This run uses the ASAP7 PDK with modified .lib files. The gates' delay, capacitance and power values were changed, so the results differ from those of the original ASAP7. The other PDK files (.lef, .gds, wire RC) are unchanged.

===== src/rtl/cursor_pkg.sv =====
// Shared cursor-path definitions: report layout, button bits, packer FSM states.
// Optional build macro used by hid_report_packer: HID_IDLE_SUPPRESS_EN.
package cursor_pkg;

   localparam int REPORT_LEN = 4;

   localparam logic [1:0] IDX_BTN   = 2'd0;
   localparam logic [1:0] IDX_X     = 2'd1;
   localparam logic [1:0] IDX_Y     = 2'd2;
   localparam logic [1:0] IDX_WHEEL = 2'd3;

   localparam int BTN_L = 0;
   localparam int BTN_R = 1;

   typedef enum logic {
      IDLE = 1'b0,
      SEND = 1'b1
   } state_t;

endpackage


===== src/rtl/hid_report_packer_if.sv =====
// Valid/ready byte stream carrying HID reports toward the transport.
interface hid_report_packer_if;

   logic [7:0] data;
   logic       valid;
   logic       ready;
   logic       last;

   modport master (
      output data,
      output valid,
      output last,
      input  ready
   );

   modport slave (
      input  data,
      input  valid,
      input  last,
      output ready
   );

endinterface


===== src/rtl/hid_report_packer_sat_accum.sv =====
// Per-axis saturating motion accumulator with snapshot-clear.
module sat_accum #(
   parameter int ACC_W   = 10,
   parameter int SAT_MAX = 127
) (
   input  logic              clk,
   input  logic              rst_n,
   input  logic signed [7:0] add,
   input  logic              clr,
   output logic signed [7:0] sat_byte
);

   localparam logic signed [ACC_W:0] HI =
      (ACC_W+1)'(SAT_MAX);
   localparam logic signed [ACC_W:0] LO = -HI;
   localparam logic signed [ACC_W-1:0] HI_S =
      ACC_W'(SAT_MAX);
   localparam logic signed [ACC_W-1:0] LO_S = -HI_S;

   logic signed [ACC_W-1:0] acc;
   logic signed [ACC_W:0]   raw;
   logic signed [ACC_W-1:0] sum;

   // One extra bit keeps acc + add exact before clamping.
   always_comb begin
      raw = {acc[ACC_W-1], acc}
          + {{(ACC_W-7){add[7]}}, add};
      if (raw > HI)
         sum = HI_S;
      else if (raw < LO)
         sum = LO_S;
      else
         sum = raw[ACC_W-1:0];
   end

   assign sat_byte = sum[7:0];

   always_ff @(posedge clk) begin
      if (!rst_n)
         acc <= '0;
      else if (clr)
         acc <= '0;
      else
         acc <= sum;
   end

endmodule


===== src/rtl/hid_report_packer.sv =====
// Accumulates motion/buttons and streams a 4-byte boot-mouse report per tick.
// Build option HID_IDLE_SUPPRESS_EN: skip reports with no motion and no button change.
module hid_report_packer
   import cursor_pkg::*;
#(
   parameter int ACC_W   = 10,
   parameter int SAT_MAX = 127
) (
   input  logic                clk,
   input  logic                rst_n,
   input  logic                frame_tick,
   input  logic signed [7:0]   dx,
   input  logic signed [7:0]   dy,
   input  logic                left_btn,
   input  logic                right_btn,
   hid_report_packer_if.master m,
   output logic                busy,
   output logic                overrun
);

   state_t      state;
   state_t      state_nxt;
   logic [1:0]  idx;
   logic [1:0]  idx_nxt;
   logic        pending;
   logic        pend_nxt;
   logic        ovr_nxt;
   logic        trig;
   logic        send;
   logic        quiet;
   logic        hs;
   logic        valid;
   logic        btn_l;
   logic        btn_r;
   logic [7:0]  snap_b;
   logic [7:0]  rep_b;
   logic [7:0]  rep_x;
   logic [7:0]  rep_y;
   logic [7:0]  data_mux;
   logic signed [7:0] x_byte;
   logic signed [7:0] y_byte;

   sat_accum #(
      .ACC_W   (ACC_W),
      .SAT_MAX (SAT_MAX)
   ) u_acc_x (
      .clk      (clk),
      .rst_n    (rst_n),
      .add      (dx),
      .clr      (trig),
      .sat_byte (x_byte)
   );

   sat_accum #(
      .ACC_W   (ACC_W),
      .SAT_MAX (SAT_MAX)
   ) u_acc_y (
      .clk      (clk),
      .rst_n    (rst_n),
      .add      (dy),
      .clr      (trig),
      .sat_byte (y_byte)
   );

   always_comb begin
      snap_b        = '0;
      snap_b[BTN_L] = btn_l | left_btn;
      snap_b[BTN_R] = btn_r | right_btn;
   end

`ifdef HID_IDLE_SUPPRESS_EN
   logic [7:0] last_b;

   assign quiet = (x_byte == 8'sd0)
               && (y_byte == 8'sd0)
               && (snap_b == last_b);

   always_ff @(posedge clk) begin
      if (!rst_n)
         last_b <= '0;
      else if (send)
         last_b <= snap_b;
   end
`else
   assign quiet = 1'b0;
`endif

   assign valid = (state == SEND);
   assign hs    = valid & m.ready;
   assign send  = trig & ~quiet;
   assign busy  = valid;

   // A trigger is a tick in IDLE, or the final handshake with a tick owed.
   always_comb begin
      state_nxt = state;
      idx_nxt   = idx;
      pend_nxt  = pending;
      ovr_nxt   = 1'b0;
      trig      = 1'b0;
      unique case (state)
         IDLE: trig = frame_tick;
         SEND: begin
            if (hs)
               idx_nxt = idx + 2'd1;
            if (hs && (idx == IDX_WHEEL)) begin
               trig      = pending | frame_tick;
               ovr_nxt   = pending & frame_tick;
               pend_nxt  = 1'b0;
               state_nxt = IDLE;
            end else if (frame_tick) begin
               if (pending)
                  ovr_nxt = 1'b1;
               else
                  pend_nxt = 1'b1;
            end
         end
      endcase
      if (trig && !quiet) begin
         state_nxt = SEND;
         idx_nxt   = '0;
      end
   end

   always_ff @(posedge clk) begin
      if (!rst_n) begin
         state   <= IDLE;
         idx     <= '0;
         pending <= 1'b0;
         overrun <= 1'b0;
      end else begin
         state   <= state_nxt;
         idx     <= idx_nxt;
         pending <= pend_nxt;
         overrun <= ovr_nxt;
      end
   end

   // Snapshot consumes the sticky bits; current levels are not re-latched.
   always_ff @(posedge clk) begin
      if (!rst_n || trig) begin
         btn_l <= 1'b0;
         btn_r <= 1'b0;
      end else begin
         btn_l <= btn_l | left_btn;
         btn_r <= btn_r | right_btn;
      end
   end

   always_ff @(posedge clk) begin
      if (!rst_n) begin
         rep_b <= '0;
         rep_x <= '0;
         rep_y <= '0;
      end else if (send) begin
         rep_b <= snap_b;
         rep_x <= x_byte;
         rep_y <= y_byte;
      end
   end

   always_comb begin
      data_mux = 8'h00;
      if (valid) begin
         unique case (idx)
            IDX_BTN:   data_mux = rep_b;
            IDX_X:     data_mux = rep_x;
            IDX_Y:     data_mux = rep_y;
            IDX_WHEEL: data_mux = 8'h00;
         endcase
      end
   end

   assign m.data  = data_mux;
   assign m.valid = valid;
   assign m.last  = valid && (idx == IDX_WHEEL);

endmodule


===== src/flat_wrapper.sv =====
// flat-port wrapper written by rule: the top's interface ports become plain ports
module hid_report_packer_flat import cursor_pkg::*;
#(
   parameter int ACC_W   = 10,
   parameter int SAT_MAX = 127
)
  (clk, rst_n, frame_tick, dx, dy, left_btn, right_btn, busy, overrun, m_data, m_valid, m_last, m_ready);
  hid_report_packer_if m_i ();
  input  logic clk;
  input  logic rst_n;
  input  logic frame_tick;
  input  logic signed [7:0] dx;
  input  logic signed [7:0] dy;
  input  logic left_btn;
  input  logic right_btn;
  output logic busy;
  output logic overrun;
  output wire logic [$bits(m_i.data)-1:0] m_data;
  output wire logic [$bits(m_i.valid)-1:0] m_valid;
  output wire logic [$bits(m_i.last)-1:0] m_last;
  input wire logic [$bits(m_i.ready)-1:0] m_ready;
  assign m_data = m_i.data;
  assign m_valid = m_i.valid;
  assign m_last = m_i.last;
  assign m_i.ready = m_ready;
  hid_report_packer #(.ACC_W(ACC_W), .SAT_MAX(SAT_MAX)) u_core (.clk(clk), .rst_n(rst_n), .frame_tick(frame_tick), .dx(dx), .dy(dy), .left_btn(left_btn), .right_btn(right_btn), .m(m_i), .busy(busy), .overrun(overrun));
endmodule

===== config.mk =====
export PLATFORM = asap7
export DESIGN_NAME = hid_report_packer_flat
export DESIGN_NICKNAME = d
export VERILOG_FILES = /design/src/rtl/cursor_pkg.sv /design/src/rtl/hid_report_packer_if.sv /design/src/rtl/hid_report_packer_sat_accum.sv /design/src/rtl/hid_report_packer.sv /design/src/flat_wrapper.sv
export SDC_FILE = /design/constraint.sdc
export NUM_CORES = 1
export LEC_CHECK = 0
export ABC_CLOCK_PERIOD_IN_PS = 1240
export BUFFER_PORTS_ARGS = -buffer_cell BUFx4_ASAP7_75t_R
export CORE_UTILIZATION = 42
export CORNER = TC
export DETAILED_ROUTE_END_ITERATION = 10
export MAX_ROUTING_LAYER = M5
export PLACE_DENSITY_LB_ADDON = 0.12
export SETUP_SLACK_MARGIN = 10.0
export SLEW_MARGIN = 10
export SYNTH_ARGS = -nofsm -noshare
export SYNTH_HDL_FRONTEND = slang
export SYNTH_SLANG_ARGS = --single-unit
export TC_NLDM_LIB_FILES = /design/modified/asap7sc7p5t_AO_RVT_TT_nldm_211120.lib /design/modified/asap7sc7p5t_INVBUF_RVT_TT_nldm_220122.lib /design/modified/asap7sc7p5t_OA_RVT_TT_nldm_211120.lib /design/modified/asap7sc7p5t_SIMPLE_RVT_TT_nldm_211120.lib /design/modified/asap7sc7p5t_SEQ_RVT_TT_nldm_220123.lib

===== constraint.sdc =====
# times in ps, capacitances in fF
create_clock -name clk -period 1240 [get_ports clk]
set_input_delay 372 -clock clk [delete_from_list [all_inputs] [get_ports clk]]
set_output_delay 372 -clock clk [all_outputs]
set_load 1 [all_outputs]

===== asap7_excerpts/config.mk =====
# Excerpt of asap7/config.mk
# The design's config.mk overrides what is set with ?=.
export DONT_USE_CELLS          = *x1p*_ASAP7* *xp*_ASAP7*
export DONT_USE_CELLS          += SDF* ICG*
export IO_PLACER_H             ?= M4
export IO_PLACER_V             ?= M5
export MIN_ROUTING_LAYER       ?= M2
export MIN_CLK_ROUTING_LAYER   ?= M4
export MAX_ROUTING_LAYER       ?= M7

===== asap7_excerpts/tech.lef =====
# Excerpt of asap7/lef/asap7_tech_1x_201209.lef
LAYER M1
  TYPE ROUTING ;
  DIRECTION VERTICAL ;
  PITCH 0.036 ;
  WIDTH 0.018 ;
END M1
LAYER M2
  TYPE ROUTING ;
  DIRECTION HORIZONTAL ;
  WIDTH 0.018 ;
  PITCH 0.045 0.036 ;
END M2
LAYER M3
  TYPE ROUTING ;
  DIRECTION VERTICAL ;
  PITCH 0.036 ;
  WIDTH 0.018 ;
END M3
LAYER M4
  TYPE ROUTING ;
  DIRECTION HORIZONTAL ;
  PITCH 0.048 ;
  WIDTH 0.024 ;
END M4
LAYER M5
  TYPE ROUTING ;
  DIRECTION VERTICAL ;
  PITCH 0.048 ;
  WIDTH 0.024 ;
END M5
LAYER M6
  TYPE ROUTING ;
  DIRECTION HORIZONTAL ;
  PITCH 0.064 ;
  WIDTH 0.032 ;
END M6
LAYER M7
  TYPE ROUTING ;
  DIRECTION VERTICAL ;
  PITCH 0.064 ;
  WIDTH 0.032 ;
  TYPE ROUTING ;
  DIRECTION VERTICAL ;
END M7
# Excerpt of asap7/lef/asap7sc7p5t_28_R_1x_220121a.lef
SITE asap7sc7p5t
  CLASS CORE ;
  SIZE 0.054 BY 0.270 ;
END asap7sc7p5t

===== asap7_excerpts/setRC.tcl =====
# Excerpt of asap7/setRC.tcl
# Resistance in kohm and capacitance in fF, per um of wire. Final timing uses extracted values instead.
set_layer_rc -layer M2 -resistance 4.62311E-02 -capacitance 1.84542E-01
set_layer_rc -layer M3 -resistance 3.63251E-02 -capacitance 1.53955E-01
set_layer_rc -layer M4 -resistance 2.03083E-02 -capacitance 1.89434E-01
set_layer_rc -layer M5 -resistance 1.93005E-02 -capacitance 1.71593E-01
set_layer_rc -layer M6 -resistance 1.18619E-02 -capacitance 1.76146E-01
set_layer_rc -layer M7 -resistance 1.25311E-02 -capacitance 1.47030E-01
set_wire_rc -signal -resistance 3.23151E-02 -capacitance 1.73323E-01
set_wire_rc -clock -resistance 5.13971E-02 -capacitance 1.44549E-01

===== asap7_excerpts/modified/cells.lib =====
/* modified .lib (not the original values) */
/* An excerpt, not the whole library; the values are the modified ones that the flow read. It holds,
   for a selection of cell families, the type with the most total area after synthesis of the first
   run. Some cells of the worst setup path after synthesis of the first run are included. Some of
   that path's arcs have their delay table, with only the index points near the path's slews and
   loads. Of an arc's conditions, only those that set its delay on the path are kept. Further tables
   are examples, with their first few index points only. All files have the units and conditions of
   the first. Everything else is left out. */
/* /design/modified/asap7sc7p5t_AO_RVT_TT_nldm_211120.lib (modified) */
library (asap7sc7p5t_AO_RVT_TT_nldm_211120) {
  delay_model : table_lookup;
  capacitive_load_unit (1,ff);
  leakage_power_unit : "1pW";
  time_unit : "1ps";
  voltage_unit : "1V";
  input_threshold_pct_fall : 50;
  input_threshold_pct_rise : 50;
  nom_voltage : 0.7;
  output_threshold_pct_fall : 50;
  output_threshold_pct_rise : 50;
  slew_lower_threshold_pct_fall : 10;
  slew_lower_threshold_pct_rise : 10;
  slew_upper_threshold_pct_fall : 90;
  slew_upper_threshold_pct_rise : 90;
  lu_table_template (delay_template_7x7_x1) {
    variable_1 : input_net_transition;
    variable_2 : total_output_net_capacitance;
  }
  cell (AO21x1_ASAP7_75t_R) {
    area : 0.08748;
    leakage_power () {
      value : 111.626;
    }
    pin (Y) {
      direction : output;
      function : "(A1 * A2) + (B)";
      timing () {
        related_pin : "A2";
        timing_sense : positive_unate;
        timing_type : combinational;
        cell_rise (delay_template_7x7_x1) {
          index_1 ("10, 20, 40");
          index_2 ("0.72, 1.44, 2.88, 5.76");
          values ( \
            "18.6958, 22.0563, 28.183, 39.9261", \
            "21.6476, 24.9958, 31.149, 42.8807", \
            "25.7388, 29.1754, 35.486, 47.2974" \
          );
        }
      }
    }
    pin (A1) {
      direction : input;
      capacitance : 0.606067;
      rise_capacitance : 0.606067;
      fall_capacitance : 0.596752;
    }
    pin (A2) {
      direction : input;
      capacitance : 0.621322;
      rise_capacitance : 0.621322;
      fall_capacitance : 0.620875;
    }
    pin (B) {
      direction : input;
      capacitance : 0.622103;
      rise_capacitance : 0.615316;
      fall_capacitance : 0.622103;
    }
  }
}
/* /design/modified/asap7sc7p5t_INVBUF_RVT_TT_nldm_220122.lib (modified) */
library (asap7sc7p5t_INVBUF_RVT_TT_nldm_211120) {
  lu_table_template (delay_template_7x7_x1) {
    variable_1 : input_net_transition;
    variable_2 : total_output_net_capacitance;
  }
  cell (BUFx2_ASAP7_75t_R) {
    area : 0.0729;
    leakage_power () {
      value : 62.756;
    }
    pin (Y) {
      direction : output;
      function : "A";
    }
    pin (A) {
      direction : input;
      capacitance : 0.384681;
      rise_capacitance : 0.384681;
      fall_capacitance : 0.384646;
    }
  }
  cell (BUFx4f_ASAP7_75t_R) {
    area : 0.11664;
    pin (Y) {
      direction : output;
      function : "A";
      timing () {
        related_pin : "A";
        timing_sense : positive_unate;
        timing_type : combinational;
        cell_fall (delay_template_7x7_x1) {
          index_1 ("10, 20, 40");
          index_2 ("2.88, 5.76, 11.52");
          values ( \
            "15.6882, 18.0623, 22.291", \
            "18.5822, 21.012, 25.2303", \
            "23.61, 26.1494, 30.4474" \
          );
        }
      }
    }
    pin (A) {
      direction : input;
      capacitance : 0.723017;
      rise_capacitance : 0.723017;
      fall_capacitance : 0.7227;
    }
  }
  cell (INVx1_ASAP7_75t_R) {
    area : 0.04374;
    leakage_power () {
      value : 26.6026;
    }
    pin (Y) {
      direction : output;
      function : "!A";
      timing () {
        related_pin : "A";
        timing_sense : negative_unate;
        timing_type : combinational;
        cell_rise (delay_template_7x7_x1) {
          index_1 ("5, 10, 20");
          index_2 ("0.72, 1.44");
          values ( \
            "6.00922, 8.56189", \
            "7.56844, 10.1058", \
            "10.0861, 13.2837" \
          );
        }
      }
    }
    pin (A) {
      direction : input;
      capacitance : 0.613729;
      rise_capacitance : 0.613729;
      fall_capacitance : 0.613451;
    }
  }
}
/* /design/modified/asap7sc7p5t_OA_RVT_TT_nldm_211120.lib (modified) */
library (asap7sc7p5t_OA_RVT_TT_nldm_211120) {
  lu_table_template (delay_template_7x7_x1) {
    variable_1 : input_net_transition;
    variable_2 : total_output_net_capacitance;
  }
  power_lut_template (power_template_7x7_x1) {
    variable_1 : input_transition_time;
    variable_2 : total_output_net_capacitance;
  }
  cell (OA211x2_ASAP7_75t_R) {
    area : 0.11664;
    leakage_power () {
      value : 71.3007;
    }
    pin (Y) {
      direction : output;
      function : "(A1 * B * C) + (A2 * B * C)";
      timing () {
        related_pin : "B";
        timing_sense : positive_unate;
        timing_type : combinational;
        when : "(A1 * A2 * C)";
        cell_fall (delay_template_7x7_x1) {
          index_1 ("5, 10, 20, 40");
          index_2 ("1.44, 2.88");
          values ( \
            "31.9319, 35.5802", \
            "33.5202, 37.1991", \
            "36.5236, 40.1847", \
            "43.4323, 47.045" \
          );
        }
      }
      internal_power () {
        related_pin : "C";
        when : "(!A1 * A2 * B)";
        rise_power (power_template_7x7_x1) {
          index_1 ("5, 10");
          index_2 ("1.44, 2.88");
          values ( \
            "0.164206, 0.1696", \
            "0.162486, 0.168001" \
          );
        }
      }
    }
    pin (A1) {
      direction : input;
      capacitance : 0.390474;
      rise_capacitance : 0.386498;
      fall_capacitance : 0.390474;
    }
    pin (A2) {
      direction : input;
      capacitance : 0.413526;
      rise_capacitance : 0.413321;
      fall_capacitance : 0.413526;
    }
    pin (B) {
      direction : input;
      capacitance : 0.31505;
      rise_capacitance : 0.31505;
      fall_capacitance : 0.310039;
    }
    pin (C) {
      direction : input;
      capacitance : 0.323563;
      rise_capacitance : 0.323563;
      fall_capacitance : 0.316685;
    }
  }
}
/* /design/modified/asap7sc7p5t_SIMPLE_RVT_TT_nldm_211120.lib (modified) */
library (asap7sc7p5t_SIMPLE_RVT_TT_nldm_211120) {
  lu_table_template (delay_template_7x7_x1) {
    variable_1 : input_net_transition;
    variable_2 : total_output_net_capacitance;
  }
  power_lut_template (power_template_7x7_x1) {
    variable_1 : input_transition_time;
    variable_2 : total_output_net_capacitance;
  }
  cell (AND2x2_ASAP7_75t_R) {
    area : 0.08748;
    leakage_power () {
      value : 67.4037;
    }
    pin (Y) {
      direction : output;
      function : "(A * B)";
      timing () {
        related_pin : "A";
        timing_sense : positive_unate;
        timing_type : combinational;
        cell_rise (delay_template_7x7_x1) {
          index_1 ("5, 10, 20");
          index_2 ("1.44, 2.88");
          values ( \
            "22.3686, 26.4934", \
            "23.763, 27.8753", \
            "26.4204, 30.5257" \
          );
        }
      }
    }
    pin (A) {
      direction : input;
      capacitance : 0.507492;
      rise_capacitance : 0.507492;
      fall_capacitance : 0.493608;
    }
    pin (B) {
      direction : input;
      capacitance : 0.552638;
      rise_capacitance : 0.552326;
      fall_capacitance : 0.552638;
    }
  }
  cell (FAx1_ASAP7_75t_R) {
    area : 0.20412;
    leakage_power () {
      value : 99.7288;
    }
    pin (CON) {
      direction : output;
      function : "(!A * !B) + (!A * !CI) + (!B * !CI)";
    }
    pin (SN) {
      direction : output;
      function : "(A * B * !CI) + (A * !B * CI) + (!A * B * CI) + (!A * !B * !CI)";
      timing () {
        related_pin : "B";
        timing_sense : non_unate;
        timing_type : combinational;
        cell_fall (delay_template_7x7_x1) {
          index_1 ("20, 40, 80");
          index_2 ("1.44, 2.88");
          values ( \
            "45.7362, 68.1091", \
            "50.724, 73.1101", \
            "60.9922, 84.3537" \
          );
        }
      }
    }
    pin (A) {
      direction : input;
      capacitance : 1.57119;
      rise_capacitance : 1.56803;
      fall_capacitance : 1.57119;
    }
    pin (B) {
      direction : input;
      capacitance : 1.71717;
      rise_capacitance : 1.71644;
      fall_capacitance : 1.71717;
    }
    pin (CI) {
      direction : input;
      capacitance : 1.28524;
      rise_capacitance : 1.28338;
      fall_capacitance : 1.28524;
    }
  }
  cell (NAND2x1_ASAP7_75t_R) {
    area : 0.08748;
    leakage_power () {
      value : 52.9166;
    }
    pin (Y) {
      direction : output;
      function : "(!A) + (!B)";
      timing () {
        related_pin : "A";
        timing_sense : negative_unate;
        timing_type : combinational;
        cell_rise (delay_template_7x7_x1) {
          index_1 ("10, 20, 40");
          index_2 ("0.72, 1.44");
          values ( \
            "12.4553, 15.6086", \
            "16.2232, 19.3171", \
            "21.9714, 26.0799" \
          );
        }
      }
    }
    pin (A) {
      direction : input;
      capacitance : 0.871361;
      rise_capacitance : 0.871361;
      fall_capacitance : 0.839494;
    }
    pin (B) {
      direction : input;
      capacitance : 0.871491;
      rise_capacitance : 0.870182;
      fall_capacitance : 0.871491;
    }
  }
  cell (NOR2x1_ASAP7_75t_R) {
    area : 0.08748;
    leakage_power () {
      value : 41.852;
    }
    pin (Y) {
      direction : output;
      function : "(!A * !B)";
      timing () {
        related_pin : "A";
        timing_sense : negative_unate;
        timing_type : combinational;
        cell_rise (delay_template_7x7_x1) {
          index_1 ("5, 10, 20");
          index_2 ("0.72, 1.44, 2.88");
          values ( \
            "10.7305, 13.9744, 20.3647", \
            "12.469, 15.7384, 22.162", \
            "15.2291, 18.8672, 25.3252" \
          );
        }
      }
    }
    pin (A) {
      direction : input;
      capacitance : 0.871183;
      rise_capacitance : 0.838456;
      fall_capacitance : 0.871183;
    }
    pin (B) {
      direction : input;
      capacitance : 0.884947;
      rise_capacitance : 0.884947;
      fall_capacitance : 0.882798;
    }
  }
  cell (OR2x2_ASAP7_75t_R) {
    area : 0.08748;
    pin (Y) {
      direction : output;
      function : "(A) + (B)";
      timing () {
        related_pin : "B";
        timing_sense : positive_unate;
        timing_type : combinational;
        cell_fall (delay_template_7x7_x1) {
          index_1 ("5, 10, 20");
          index_2 ("1.44, 2.88");
          values ( \
            "26.8334, 30.8925", \
            "28.4365, 32.4765", \
            "32.2396, 36.2804" \
          );
        }
      }
    }
    pin (A) {
      direction : input;
      capacitance : 0.445911;
      rise_capacitance : 0.436003;
      fall_capacitance : 0.445911;
    }
    pin (B) {
      direction : input;
      capacitance : 0.458272;
      rise_capacitance : 0.458272;
      fall_capacitance : 0.457212;
    }
  }
  cell (OR3x1_ASAP7_75t_R) {
    area : 0.08748;
    leakage_power () {
      value : 55.3204;
    }
    pin (Y) {
      direction : output;
      function : "(A) + (B) + (C)";
    }
    pin (A) {
      direction : input;
      capacitance : 0.520528;
      rise_capacitance : 0.520528;
      fall_capacitance : 0.518683;
    }
    pin (B) {
      direction : input;
      capacitance : 0.486695;
      rise_capacitance : 0.476734;
      fall_capacitance : 0.486695;
    }
    pin (C) {
      direction : input;
      capacitance : 0.486946;
      rise_capacitance : 0.476056;
      fall_capacitance : 0.486946;
    }
  }
  cell (XNOR2x2_ASAP7_75t_R) {
    area : 0.16038;
    leakage_power () {
      value : 149.018;
    }
    pin (Y) {
      direction : output;
      function : "(A * B) + (!A * !B)";
      timing () {
        related_pin : "A";
        timing_sense : positive_unate;
        timing_type : combinational;
        when : "B";
        cell_rise (delay_template_7x7_x1) {
          index_1 ("5, 10");
          index_2 ("1.44, 2.88");
          values ( \
            "22.1207, 25.8538", \
            "23.287, 27.0197" \
          );
        }
      }
      internal_power () {
        related_pin : "B";
        when : "!A";
        rise_power (power_template_7x7_x1) {
          index_1 ("5, 10");
          index_2 ("1.44, 2.88");
          values ( \
            "0.377062, 0.383097", \
            "0.374014, 0.379799" \
          );
        }
      }
    }
    pin (A) {
      direction : input;
      capacitance : 0.826757;
      rise_capacitance : 0.823134;
      fall_capacitance : 0.826757;
    }
    pin (B) {
      direction : input;
      capacitance : 0.799296;
      rise_capacitance : 0.799296;
      fall_capacitance : 0.710404;
    }
  }
}
/* /design/modified/asap7sc7p5t_SEQ_RVT_TT_nldm_220123.lib (modified) */
library (asap7sc7p5t_SEQ_RVT_TT_nldm_220123) {
  lu_table_template (delay_template_7x7) {
    variable_1 : input_net_transition;
    variable_2 : total_output_net_capacitance;
  }
  power_lut_template (passive_power_template_7x1) {
    variable_1 : input_transition_time;
  }
  cell (DFFHQNx1_ASAP7_75t_R) {
    area : 0.2916;
    leakage_power () {
      value : 188.384;
    }
    pin (QN) {
      direction : output;
      function : "IQN";
      timing () {
        related_pin : "CLK";
        timing_sense : non_unate;
        timing_type : rising_edge;
        cell_rise (delay_template_7x7) {
          index_1 ("5, 10");
          index_2 ("0.72, 1.44");
          values ( \
            "48.761, 53.8288", \
            "50.5558, 55.6293" \
          );
        }
      }
    }
    pin (CLK) {
      direction : input;
      capacitance : 0.360799;
      rise_capacitance : 0.360595;
      fall_capacitance : 0.360799;
      internal_power () {
        when : "(!D * !QN)";
        fall_power (passive_power_template_7x1) {
          index_1 ("5, 10");
          values ( \
            "0.424639, 0.4221" \
          );
        }
      }
    }
    pin (D) {
      direction : input;
      capacitance : 0.424705;
      rise_capacitance : 0.424705;
      fall_capacitance : 0.422337;
    }
    ff (IQN,IQNN) {
      clocked_on : "CLK";
      next_state : "!D";
    }
  }
}

(results with the modified .lib)
After elaboration in Yosys (flattened, before gate mapping)
Index checks and enable logic that the tools add are counted.
Widths: inputs -> output; s select.
{"block": "op_classes", "n_addsub": 3, "order_cmp": 4, "eq_ne": 3, "mux": 16, "bitwise_logic": 7, "reduce_logical": 12}
{"operator": "$pmux 8 s4", "count": 1}
{"operator": "$mux 8", "count": 3}
{"operator": "$add 10x8->11", "count": 2}
{"operator": "$gt 11x8->1 const B", "count": 2}
{"operator": "$lt 11x8->1 const B", "count": 2}
{"operator": "$mux 10", "count": 2}
{"operator": "$mux 1", "count": 9}
{"operator": "$reduce_and 2->1", "count": 3}
{"operator": "$reduce_or 3->1", "count": 2}
{"operator": "$eq 2x2->1 const B", "count": 2}
{"operator": "$or 1x1->1", "count": 3}
{"operator": "$add 2x1->2 const B", "count": 1}
{"operator": "$and 1x1->1", "count": 2}
{"operator": "$eq 2x1->1 const B", "count": 1}
{"operator": "$logic_and 1x1->1", "count": 2}
{"operator": "$logic_not 2->1", "count": 1}
{"operator": "$not 1->1", "count": 2}
{"operator": "$pmux 1 s2", "count": 1}
{"operator": "$reduce_bool 2->1", "count": 1}
{"operator": "$reduce_or 2->1", "count": 1}
{"operator": "$logic_not 1->1", "count": 1}
{"operator": "$logic_or 1x1->1", "count": 1}
{"block": "totals", "regBits": 45, "in_bits": 22, "elab_cells": 58}

Logic depth before layout (Yosys ltp)
Gate-level depths: netlist of the first run.
{"block": "depth", "ltp_word": 5, "ltp_mapped": 15, "depth_no_buf": 13}

By module
Synthesis of the first run repeated with hierarchy kept, for this count alone.
{"block": "hier_totals", "hier_cells": 393, "area_unflattened_um2": 49.149}
{"module": "sat_accum", "instances": 2, "cells_per_inst": 117, "area_each_um2": 14.522}
{"module": "hid_report_packer", "instances": 1, "cells_per_inst": 159, "area_each_um2": 20.106}

Worst setup path after synthesis of the first run
No wires, ideal clock.
{"block": "synth_path", "path_kind": "input port to flip-flop", "start": "in dy[2]", "end": "reg u_core.rep_y[0]", "setup_ps": 4.7, "t_arrival_ps": 749.6, "t_required_ps": 1235.3, "slack_ps": 485.7, "path_stages": 12, "n_path_buf": 2, "path_cell_list": "OA211x2 OR2x2 AO221x1 NAND2x1 AO21x1 AO21x1 FAx1 AO21x1 BUFx4f OR5x1 OA211x2 BUFx6f"}
{"block": "synth_via", "elab_chain_len": 4, "elab_cells_between_ends": 5, "classes_between": "1 x add/sub; 2 x order compare; 2 x mux"}
{"item": "start: declaration", "line": "flat_wrapper.sv:13", "text": "input logic signed [7:0] dy;"}
{"item": "$add 10x8->11 (*)", "line": "hid_report_packer_sat_accum.sv:27", "text": "+ {{(ACC_W-7){add[7]}}, add};"}
{"item": "$lt 11x8->1", "line": "hid_report_packer_sat_accum.sv:30", "text": "else if (raw < LO)"}
{"item": "$mux 10", "line": "hid_report_packer_sat_accum.sv:30"}
{"item": "$mux 8 (*)", "line": "hid_report_packer_sat_accum.sv:28", "text": "if (raw > HI)"}
{"item": "end signal: assignment", "line": "hid_report_packer.sv:157", "text": "rep_y <= y_byte;"}
{"item": "end: declaration", "line": "hid_report_packer.sv:38", "text": "logic [7:0] rep_y;"}
Mark *: on every way between the ends. The rest lies on a longest branch, timed or not.
A chain may end at the register's enable or synchronous reset.

Worst setup path in the final report of the first run
{"block": "layout_path", "start": "in dy[4]", "end": "reg u_core.rep_y[0]"}
The elaborated chain is that of the path after synthesis.

The excerpt's cells in the synthesized netlist of the first run
{"cell": "DFFHQNx1", "count": 45, "area_um2": 13.122}
{"cell": "XNOR2x2", "count": 17, "area_um2": 2.726}
{"cell": "OA211x2", "count": 23, "area_um2": 2.683}
{"cell": "NAND2x1", "count": 25, "area_um2": 2.187}
{"cell": "BUFx2", "count": 29, "area_um2": 2.114}
{"cell": "AND2x2", "count": 24, "area_um2": 2.100}
{"cell": "INVx1", "count": 46, "area_um2": 2.012}
{"cell": "AO21x1", "count": 21, "area_um2": 1.837}
{"cell": "NOR2x1", "count": 12, "area_um2": 1.050}
{"cell": "OR3x1", "count": 12, "area_um2": 1.050}
{"cell": "FAx1", "count": 4, "area_um2": 0.816}
{"cell": "OR2x2", "count": 8, "area_um2": 0.700}
{"cell": "BUFx4f", "count": 2, "area_um2": 0.233}
{"cell": "other types (29)", "count": 150, "area_um2": 19.421}
{"cell": "total", "count": 418, "area_um2": 52.051}

Cell delays on the worst setup path before layout of the first run
No wires, ideal clock.
{"block": "synth_launch", "path_kind": "input port to flip-flop", "port_arrival_ps": 372.0}
{"cell": "OA211x2", "pins": "B -> Y", "edges": "fall -> fall", "in_slew_ps": 0.0, "fanout": 1, "output_load_fF": 0.46, "arc_delay_ps": 27.9}
{"cell": "OR2x2", "pins": "B -> Y", "edges": "fall -> fall", "in_slew_ps": 11.1, "fanout": 2, "output_load_fF": 1.46, "arc_delay_ps": 28.9}
{"cell": "AO221x1", "pins": "A2 -> Y", "edges": "fall -> fall", "in_slew_ps": 13.3, "fanout": 3, "output_load_fF": 2.57, "arc_delay_ps": 40.5}
{"cell": "NAND2x1", "pins": "A -> Y", "edges": "fall -> rise", "in_slew_ps": 24.8, "fanout": 2, "output_load_fF": 1.09, "arc_delay_ps": 19.3}
{"cell": "AO21x1", "pins": "A2 -> Y", "edges": "rise -> rise", "in_slew_ps": 20.4, "fanout": 1, "output_load_fF": 0.62, "arc_delay_ps": 21.3}
{"cell": "AO21x1", "pins": "A2 -> Y", "edges": "rise -> rise", "in_slew_ps": 11.0, "fanout": 1, "output_load_fF": 1.72, "arc_delay_ps": 23.5}
{"cell": "FAx1", "pins": "B -> SN", "edges": "rise -> fall", "in_slew_ps": 20.3, "fanout": 5, "output_load_fF": 2.79, "arc_delay_ps": 66.8}
{"cell": "AO21x1", "pins": "B -> Y", "edges": "fall -> fall", "in_slew_ps": 50.7, "fanout": 1, "output_load_fF": 0.72, "arc_delay_ps": 31.2}
{"cell": "BUFx4f", "pins": "A -> Y", "edges": "fall -> fall", "in_slew_ps": 11.1, "fanout": 8, "output_load_fF": 6.04, "arc_delay_ps": 18.6}
{"cell": "OR5x1", "pins": "E -> Y", "edges": "fall -> fall", "in_slew_ps": 12.0, "fanout": 1, "output_load_fF": 0.31, "arc_delay_ps": 52.3}
{"cell": "OA211x2", "pins": "B -> Y", "edges": "fall -> fall", "in_slew_ps": 15.6, "fanout": 1, "output_load_fF": 0.87, "arc_delay_ps": 33.7}
{"cell": "BUFx6f", "pins": "A -> Y", "edges": "fall -> fall", "in_slew_ps": 12.4, "fanout": 1, "output_load_fF": 0.42, "arc_delay_ps": 13.5}
{"block": "synth_capture", "t_arrival_ps": 749.6, "t_required_ps": 1235.3, "slack_ps": 485.7}

(results with the modified .lib)
==> impl_metrics.py, run 1 <==
metrics = {
    "worst_hold_path": {
        "holdCritPathClass": "flop to flop",
        "hold_start": "u_core.btn_r",
        "min_to": "u_core.btn_r",
        "hold_depth": 2,
    },
    "synth": {
        "mappedNetlistArea_um2": 52.1,
        "yosys.area_share.simple_pct": 24.1,
        "yosysWarnings": 1,
        "synth_comb_area_leader": "compound AO/OA/AOI/OAI gates",
        "ys_seq_area_share_pct": 25.2,
        "synthCells": 418,
        "ys_seq_elements": 45,
        "syn-num-nets": 444,
        "synth_compound_area_share_pct": 31.6,
        "syn_area_per_cell_um2": 0.125,
        "synthXorXnorAreaFrac_pct": 6.16,
        "yosys.cell_types.count": 42,
        "synth_fa_ha_area_share_pct": 2.07,
    },
    "status": {
        "status": "complete, no violations",
    },
    "clock_network": {
        "cts-resized-gates": 0,
        "clk_path_buf_depth": 2,
        "clock-sinks": 45,
        "cts_hold_buffers": 0,
        "cts_tree": "done",
        "path_clk_slew_ps": 18,
        "htree_levels": 2,
        "insertion_delay_ps": 45,
        "cts_root_buf": "BUFx4",
        "cts_setup_buffers": 0,
        "cts_made_buffers": 5,
    },
    "route": {
        "num_vias": 3510,
        "drt_iter0_drc": 100,
        "routed_wl_um": 915,
        "post_drt_wl_per_cell_um": 1.82,
        "dr_wl_m3_um": 420,
        "antenna_left": 0,
        "wirelength_m2_um": 444,
        "drc": 0,
        "via_per_inst": 6.98,
        "firstDrtPassIters": 3,
        "routed-wl-m4_um": 30,
    },
    "power": {
        "peakVddDrop_mv": 0.710,
        "swShare_pct": 38.3,
        "seq_power_share_pct": 35.6,
        "p_leak_nw": 27.5,
        "p_int_mw": 0.0693,
        "clkPwrFrac_pct": 20.8,
        "powerDensity_nw_per_um2": 2020,
        "power.net_switching_mw": 0.0431,
        "combPwrFrac_pct": 43.6,
    },
    "floorplanning": {
        "ios": 34,
        "floorplan.initialDensity_pct": 43.5,
        "die_area_um2": 172,
        "die_h_um": 13.1,
        "core_region_area_um2": 120,
        "floorplan.rows": 40,
        "die_x_um": 13.1,
    },
    "sta": {
        "final.setup.tns_ps": 0,
        "whs_ps": 64.6,
        "relSlewSlack_pct": 41.8,
        "max_freq_ghz": 1.23,
        "fin_skew_ps": 3.15,
        "hold_viol": 0,
        "rsz0062_at_grt": "false",
        "tightest_slew_ps": 186,
        "slew_violations": 0,
        "period_minus_slack_ps": 812,
        "final-setup-viol-count": 0,
        "finalCritPeriodShare_pct": 65.5,
    },
    "finish": {
        "mostFrequentLayoutCell": "INVx1",
        "num-nets-final": 448,
        "n_fill_cell": 638,
        "diodes": 0,
        "layout_common_cells": "INVx1 (46), DFFHQNx1 (45), BUFx4 (38)",
        "drive_gt1_share_pct": 40.9,
        "area_growth_pct": 6.95,
    },
    "flow_run": {
        "cap_violations": 0,
    },
    "worst_setup_path": {
        "crit_family": "compound AO/OA/AOI/OAI gates",
        "crit_path_frequent_cell": "AO21x1",
        "critical_path.max_stage_delay_ps": 139,
        "r2r_slack_ps": 692,
        "start_kind": "input port",
        "r2r_cells": 11,
        "r2r-end": "u_core.rep_y[0]",
        "crit_path_end_kind": "flop",
        "cp_slowest_cell": "FAx1",
        "critPathArrivalTime_ps": 852,
        "critPathBufInv": 1,
        "path_cells": "BUFx4 -> OR2x2 -> AND4x1 -> AO221x1 -> NAND2x1 -> OA21x2 -> AO21x1 -> FAx1 -> AO21x1 -> OR5x1 -> OA211x2",
        "crit_fanout": 15,
        "path_class": "input port to flop",
        "r2r-start": "u_core.u_acc_y.acc[4]",
        "cp.required_ps": 1280,
    },
    "grt": {
        "grt_pass1_vias": 3324,
        "grt_max_degree": 29,
        "grt_usage_pct": 8.40,
        "overflow": 0,
        "grt_pass1_wl_um": 1530,
    },
    "placed_design": {
        "dp_hpwl_um": 705,
        "place_congestion": 0.540,
        "port_buffers": 33,
    },
}
## layout make-up
type / count / area (µm²) / share of cell area, %
inverter: 54 / 2.48 / 4.45
clock buffer: 7 / 0.904 / 1.62
timing repair buffer: 34 / 3.46 / 6.21
sequential: 45 / 13.1 / 23.6
clock inverter: 1 / 0.0875 / 0.157
multi-input combinational: 282 / 33.3 / 59.8
tap: 80 / 2.33 / 4.19
## per-layer routing
| layer | share of wire (%) | GRT usage [%] | vias up |
|---|---|---|---|
| M4 | 3.3 | 1.45 | 24 |
| M3 | 46 | 11.9 | 102 |
| M2 | 49 | 16.7 | 1920 |
| M5 | 2.1 | 1.54 | 0 |
| M7 | 0 | - | - |
| M1 | - | - | 1464 |
| M6 | 0 | - | 0 |
## cell usage after synthesis, drive strengths merged
cell | n | share of area, %
AND2 | 25 | 4.3
AND3 | 23 | 3.9
AND4 | 12 | 2.4
AO21 | 23 | 3.9
AO211 | 4 | 1.8
AO22 | 2 | 0.50
AO221 | 6 | 1.7
AO31 | 6 | 2.7
AO32 | 4 | 0.90
AOI21 | 4 | 0.90
AOI211 | 3 | 1.0
AOI22 | 5 | 1.4
AOI221 | 1 | 0.39
BUF | 37 | 6.1
DFFHQN | 45 | 25
FA | 4 | 1.6
INV | 54 | 4.8
MAJ | 2 | 0.50
NAND2 | 25 | 4.2
NAND3 | 5 | 1.5
NOR2 | 12 | 2.0
NOR3 | 2 | 0.62
OA21 | 20 | 3.9
OA211 | 23 | 5.2
OA22 | 2 | 0.56
OA222 | 2 | 0.67
OA31 | 8 | 3.4
OAI21 | 2 | 0.45
OAI22 | 8 | 2.2
OR2 | 8 | 1.3
OR3 | 12 | 2.0
OR4 | 5 | 0.98
OR5 | 4 | 0.90
XNOR2 | 17 | 5.2
XOR2 | 3 | 0.92
## registers in the layout (all words and copies together) (netlist names)
name and count:
u_core.pending 1, u_core.rep_b 2, u_core.btn_l 1, u_core.btn_r 1, u_core.overrun 1, u_core.busy 1, u_core.rep_y 8, u_core.u_acc_y.acc 10
u_core.u_acc_x.acc 10, u_core.idx 2, u_core.rep_x 8
## worst max path at each step
stage | start | endpoint | slack (ps) | depth (start not counted)
floorplan | dy[2] | u_core.rep_y[0] | 486 | 12
global placement | dy[4] | u_core.rep_y[0] | 393 | 11
detailed placement | dy[4] | u_core.rep_y[0] | 381 | 11
CTS | dy[4] | u_core.rep_y[0] | 429 | 11
global route | dy[4] | u_core.rep_y[0] | 414 | 11
finish | dy[4] | u_core.rep_y[0] | 428 | 11
## stage by stage
stage          worst slack, ps  area [µm²]  util (%)  total power [mW]  cells
2_1_floorplan              486        52.1         -            0.0855    418
4_1_cts                    429        55.7      46.6             0.113    503
6_report                   428        55.7      46.6             0.112    503
5_1_grt                    414        55.7      46.6             0.117    503
3_5_place_dp               381        54.7      45.7            0.0901    495
3_3_place_gp               393        54.7      45.7            0.0899    495
## worst register-to-register path, stage delays in order, from the launching register on
cell	delay [ps]
DFFHQNx1	61
INVx1	17
OR2x2	32
AND4x1	41
AO221x1	34
NAND2x1	15
OA21x2	24
AO21x1	26
FAx1	139
AO21x1	59
OR5x1	63
OA211x2	34
## power groups by stage
| stage | clock (mW) | sequential, mW | combinational [mW] |
|---|---|---|---|
| 2_1_floorplan | 0 | 0.0400 | 0.0455 |
| 3_3_place_gp | 0 | 0.0412 | 0.0487 |
| 3_5_place_dp | 0 | 0.0411 | 0.0489 |
| 4_1_cts | 0.0241 | 0.0400 | 0.0491 |
| 5_1_grt | 0.0254 | 0.0402 | 0.0518 |
| 6_report | 0.0234 | 0.0400 | 0.0490 |
## logic make-up (layout without fill, tap and decap cells)
kind of cell             Yosys count  after routing
AO/OA/AOI/OAI                    123            123
adder cells (fa/ha/maj)            6              6
buffers and inverters             91             96
flip-flops                        45             45
XOR/XNOR                          20             20
AND/OR/NAND/NOR                  133            133
Note: power is estimated with default switching activity, not from simulation.
==> run 2, diff against run 1 <==
--- a/config.mk
+++ b/config.mk
@@ -5,7 +5,7 @@
 export SDC_FILE = /design/constraint.sdc
 export NUM_CORES = 1
 export LEC_CHECK = 0
-export ABC_CLOCK_PERIOD_IN_PS = 1240
+export ABC_CLOCK_PERIOD_IN_PS = 740
 export BUFFER_PORTS_ARGS = -buffer_cell BUFx4_ASAP7_75t_R
 export CORE_UTILIZATION = 42
 export CORNER = TC
==> constraint.sdc (replaced) <==
# times in ps, capacitances in fF
create_clock -name clk -period 740 [get_ports clk]
set_input_delay 222 -clock clk [delete_from_list [all_inputs] [get_ports clk]]
set_output_delay 222 -clock clk [all_outputs]
set_load 1 [all_outputs]
(results with the modified .lib)
==> run 2 against run 1 <==
Cell count grew 0.40%; total power grew 68%; sequential power grew 68%; via count grew 0.31%; worst hold slack lost 0.19 ps; count of clock-buffer cells in the layout is the same; worst setup slack lost 270 ps; non-clock buffer count grew 2; design area grew 0.31%; critical path type unchanged; critical endpoint is now u_core.u_acc_x.acc[3]; highest routed layer unchanged.
==> impl_metrics.py, run 2 (synthesized netlist as in run 1, its figures left out) <==
metrics = {
    "finish": {
        "reg_top3": "u_core.u_acc_x.acc x10, u_core.u_acc_y.acc x10",
        "area_growth_pct": 7.28,
        "layout_common_cells": "INVx1 (46), DFFHQNx1 (45), BUFx4 (38)",
        "drive_gt1_share_pct": 41.2,
        "mostFrequentLayoutCell": "INVx1",
        "num-nets-final": 450,
        "seq_area_um2": 13.1,
        "diodes": 0,
        "multi_input_area_um2": 33.3,
        "n_fill_cell": 637,
        "fin_area_um2": 55.8,
    },
    "clock_network": {
        "cts-resized-gates": 0,
        "insertion_delay_ps": 45,
        "htree_levels": 2,
        "clk_path_buf_depth": 2,
        "cts_root_buf": "BUFx4",
        "cts_made_buffers": 5,
        "cts_setup_buffers": 0,
        "cts_hold_buffers": 0,
        "path_clk_slew_ps": 20,
        "cts_tree": "done",
        "clock-sinks": 45,
    },
    "sta": {
        "slew_violations": 0,
        "period_minus_slack_ps": 584,
        "tightest_slew_ps": 121,
        "final-setup-viol-count": 0,
        "fin_skew_ps": 3.08,
        "finalCritPeriodShare_pct": 78.9,
        "rsz0062_at_grt": "false",
        "whs_ps": 64.4,
        "max_freq_ghz": 1.71,
        "final.setup.tns_ps": 0,
        "relSlewSlack_pct": 62.3,
        "hold_viol": 0,
    },
    "floorplanning": {
        "die_area_um2": 172,
        "die_h_um": 13.1,
        "ios": 34,
        "die_x_um": 13.1,
        "floorplan.initialDensity_pct": 43.5,
        "core_region_area_um2": 120,
        "floorplan.rows": 40,
    },
    "route": {
        "drt_iter0_drc": 88,
        "dr_wl_m3_um": 420,
        "routed_wl_um": 892,
        "num_vias": 3521,
        "via_per_inst": 6.97,
        "drc": 0,
        "antenna_left": 0,
        "routed-wl-m4_um": 34,
        "wirelength_m2_um": 418,
        "firstDrtPassIters": 4,
        "post_drt_wl_per_cell_um": 1.77,
    },
    "worst_hold_path": {
        "holdCritPathClass": "flop to flop",
    },
    "worst_setup_path": {
        "critPathArrivalTime_ps": 616,
        "start_kind": "input port",
        "path_cells": "BUFx4 -> AND2x2 -> OR3x1 -> AOI211x1 -> OR2x2 -> AO21x1 -> AOI21x1 -> FAx1 -> INVx1 -> OA31x2 -> OA211x2 -> AO21x2 -> AND3x1",
        "crit_path_end_kind": "flop",
        "cp_slowest_cell": "FAx1",
        "path_class": "input port to flop",
        "critical_path.max_stage_delay_ps": 71,
        "cp.required_ps": 772,
        "r2r_slack_ps": 260,
        "crit_fanout": 8,
    },
    "grt": {
        "grt_max_degree": 29,
        "overflow": 0,
        "grt_pass1_vias": 3338,
        "grt_usage_pct": 8.26,
        "grt_pass1_wl_um": 1500,
    },
    "power": {
        "p_leak_nw": 27.6,
        "peakVddDrop_mv": 1.11,
        "fin_total_pwr_mw": 0.189,
        "powerDensity_nw_per_um2": 3380,
    },
    "placed_design": {
        "dp_hpwl_um": 692,
        "port_buffers": 33,
        "place_congestion": 0.541,
        "postPlaceCellArea_um2": 54.9,
    },
    "flow_run": {
        "cap_violations": 0,
    },
    "status": {
        "status": "complete, no violations",
    },
}
[run 2: cell types whose count changed in the layout (fill, tap and decap cells not counted)]
cell / change
BUFx3: +2
[run 2: per-layer routing]
layer  share of wire, %  GRT usage, %  vias to the layer above
M1                    -             -                     1468
M2                   47          15.8                     1925
M3                   47          12.2                      102
M4                  3.8          1.42                       26
M5                  2.0          1.49                        0
M6                    0             -                        0
M7                    0             -                        -
[run 2: layout make-up]
| type | instances | share of cell area (%) |
|---|---|---|
| clock inverter | 1 | 0.157 |
| multi-input combinational | 282 | 59.6 |
| timing repair buffer | 36 | 6.50 |
| clock buffer | 7 | 1.62 |
| inverter | 54 | 4.44 |
| sequential | 45 | 23.5 |
| tap | 80 | 4.18 |
[run 2: report_power, final]
part           internal (mW)  switching [mW]  total, mW
Clock                 0.0188          0.0208     0.0396
Combinational         0.0370          0.0450     0.0821
Sequential            0.0606         0.00646     0.0670
Total                  0.116          0.0722      0.189
[run 2: path summary, 6_finish.rpt]
path | start | endpoint | cells past startpoint
max | dx[6] | u_core.u_acc_x.acc[3] | 13
min reg2reg | u_core.btn_r | u_core.btn_r | 2
min | u_core.btn_r | u_core.btn_r | 2
max reg2reg | u_core.u_acc_x.acc[4] | u_core.u_acc_x.acc[3] | 13
[run 2: through the flow]
stage | utilization (%) | setup slack, ps | cells
4_1_cts | 46.7 | 155 | 505
3_3_place_gp | 45.9 | 106 | 497
2_1_floorplan | - | 136 | 418
3_5_place_dp | 45.9 | 100 | 497
6_report | 46.7 | 156 | 505
5_1_grt | 46.7 | 137 | 505
[run 2: worst max-delay path, delay by kind of cell]
kind / cells / cell delay [ps]
AOI/OAI and AO/OA: 6 / 149
and+or+nand+nor: 4 / 136
adders and majority gates: 1 / 71
buffers and inverters: 2 / 35
==> run 3, diff against run 2 <==
--- a/config.mk
+++ b/config.mk
@@ -5,7 +5,7 @@
 export SDC_FILE = /design/constraint.sdc
 export NUM_CORES = 1
 export LEC_CHECK = 0
-export ABC_CLOCK_PERIOD_IN_PS = 740
+export ABC_CLOCK_PERIOD_IN_PS = 472
 export BUFFER_PORTS_ARGS = -buffer_cell BUFx4_ASAP7_75t_R
 export CORE_UTILIZATION = 42
 export CORNER = TC
==> constraint.sdc (replaced) <==
# times in ps, capacitances in fF
create_clock -name clk -period 472 [get_ports clk]
set_input_delay 141.6 -clock clk [delete_from_list [all_inputs] [get_ports clk]]
set_output_delay 141.6 -clock clk [all_outputs]
set_load 1 [all_outputs]
(results with the modified .lib)
==> run 3 against run 2 <==
Critical path depth is 1 lower; sequential cell count stayed put; die area stayed put; wire length is 12% higher; core utilization is 5.2 points higher; largest cell class unchanged; via count is 8.7% higher; total power is 66% higher; cell count is 14% higher; first-iteration DRC count is 26% lower; combinational power is 92% higher.
==> impl_metrics.py, run 3 (synthesized netlist as in run 1, its figures left out) <==
metrics = {
    "worst_setup_path": {
        "r2r_cells": 13,
        "crit_fanout": 4,
        "r2r-end": "u_core.rep_x[3]",
        "worstSetupStartpoint": "dx[0]",
        "critPathArrivalTime_ps": 497,
        "path_class": "input port to flop",
        "start_kind": "input port",
        "crit_path_end_kind": "flop",
        "r2r_slack_ps": 52,
        "r2r-start": "u_core.u_acc_x.acc[3]",
        "cp.required_ps": 512,
    },
    "floorplanning": {
        "die_x_um": 13.1,
        "die_area_um2": 172,
        "ios": 34,
        "core_region_area_um2": 120,
        "die_h_um": 13.1,
        "floorplan.initialDensity_pct": 43.5,
        "floorplan.rows": 40,
    },
    "status": {
        "status": "complete, no violations",
    },
    "sta": {
        "final-setup-viol-count": 0,
        "relSlewSlack_pct": 69.3,
        "max_freq_ghz": 2.19,
        "whs_ps": 64.3,
        "final.setup.tns_ps": 0,
        "period_minus_slack_ps": 457,
        "rsz0062_at_grt": "false",
        "tightest_slew_ps": 98.3,
        "fin_skew_ps": 2.93,
        "slew_violations": 0,
        "finalCritPeriodShare_pct": 96.8,
        "hold_viol": 0,
    },
    "grt": {
        "grt_pass1_vias": 3566,
        "grt_pass1_wl_um": 1650,
        "grt_usage_pct": 9.13,
        "grt_max_degree": 28,
        "overflow": 0,
    },
    "worst_hold_path": {
        "holdCritPathClass": "flop to flop",
        "min_to": "u_core.btn_l",
        "hold_depth": 2,
        "hold_start": "u_core.btn_l",
    },
    "route": {
        "post_drt_wl_per_cell_um": 1.73,
        "firstDrtPassIters": 3,
        "antenna_left": 0,
        "drc": 0,
        "routed-wl-m4_um": 44,
        "num_vias": 3829,
        "dr_wl_m3_um": 444,
        "wirelength_m2_um": 494,
        "highest_layer": "M5",
        "via_per_inst": 6.66,
        "drt_iter0_drc": 65,
        "routed_wl_um": 996,
    },
    "finish": {
        "reg_top3": "u_core.u_acc_x.acc x10, u_core.u_acc_y.acc x10",
        "mostFrequentLayoutCell": "BUFx3",
        "diodes": 0,
        "num-nets-final": 520,
        "drive_gt1_share_pct": 50.3,
        "area_growth_pct": 19.2,
        "n_fill_cell": 652,
        "layout_common_cells": "BUFx3 (71), DFFHQNx1 (45), INVx1 (43)",
    },
    "clock_network": {
        "path_clk_slew_ps": 21,
        "cts_made_buffers": 5,
        "cts_hold_buffers": 0,
        "insertion_delay_ps": 45,
        "htree_levels": 2,
        "cts_root_buf": "BUFx4",
        "clk_path_buf_depth": 2,
        "clock-sinks": 45,
        "cts_tree": "done",
    },
    "power": {
        "p_int_mw": 0.192,
        "peakVddDrop_mv": 2.52,
        "p_leak_nw": 31.6,
        "combPwrFrac_pct": 50.3,
        "seq_power_share_pct": 33.3,
        "clkPwrFrac_pct": 16.4,
        "swShare_pct": 38.7,
        "power.net_switching_mw": 0.121,
        "powerDensity_nw_per_um2": 5060,
    },
    "flow_run": {
        "cap_violations": 0,
    },
    "placed_design": {
        "dp_hpwl_um": 790,
        "port_buffers": 33,
        "place_congestion": 0.565,
    },
}
[run 3: repair_timing]
item	in CTS	in global routing
resized for setup	0	2
setup buffers	0	2
setup endpoints to repair	0	6
[run 3: area by class of cell]
class,count,area [µm²],share of cell area [%]
tap,80,2.33,3.76
clock inverter,3,0.219,0.353
clock buffer,5,0.510,0.823
sequential,45,13.1,21.2
inverter,54,2.55,4.11
multi-input combinational,282,33.4,53.9
timing repair buffer,106,9.87,15.9
[run 3: worst max-delay path, stage by stage]
cell	delay [ps]
BUFx4	17
INVx2	7
OR2x2	27
FAx1	28
XNOR2x2	43
XNOR2x2	26
OR5x1	55
OR4x1	47
OA211x2	32
BUFx3	15
AO21x1	23
OA211x2	33
[run 3: metal layers]
| metal | global-route usage [%] | vias to the layer above |
|---|---|---|
| M7 | - | - |
| M6 | - | 0 |
| M5 | 1.21 | 0 |
| M4 | 1.47 | 21 |
| M3 | 12.8 | 112 |
| M2 | 18.7 | 2088 |
| M1 | - | 1608 |
[run 3: worst max-delay path by stage]
stage | end | cells after the start
after floorplan | u_core.rep_y[0] | 12
after global placement | u_core.u_acc_x.acc[1] | 11
after detailed placement | u_core.u_acc_x.acc[1] | 11
after CTS | u_core.u_acc_x.acc[1] | 11
after global routing | u_core.rep_x[2] | 12
final | u_core.rep_x[3] | 12
[run 3: through the flow]
stage          instance area [µm²]  total power, mW  cells  setup WS (ps)  utilization (%)
6_report                      62.0            0.314    575           15.1             51.9
5_1_grt                       62.0            0.327    575           9.10             51.9
4_1_cts                       61.8            0.315    573           16.0             51.7
3_5_place_dp                  61.1            0.265    565          -30.2             51.1
3_3_place_gp                  61.1            0.264    565          -26.0             51.1
2_1_floorplan                 52.4            0.226    418          -46.8                -
[run 3: power by group through the flow]
stage | combinational, mW | clock, mW | sequential, mW
floorplan | 0.121 | 0 | 0.105
global placement | 0.156 | 0 | 0.108
detailed placement | 0.157 | 0 | 0.108
CTS | 0.158 | 0.0527 | 0.105
global route | 0.166 | 0.0560 | 0.105
finish | 0.158 | 0.0514 | 0.104
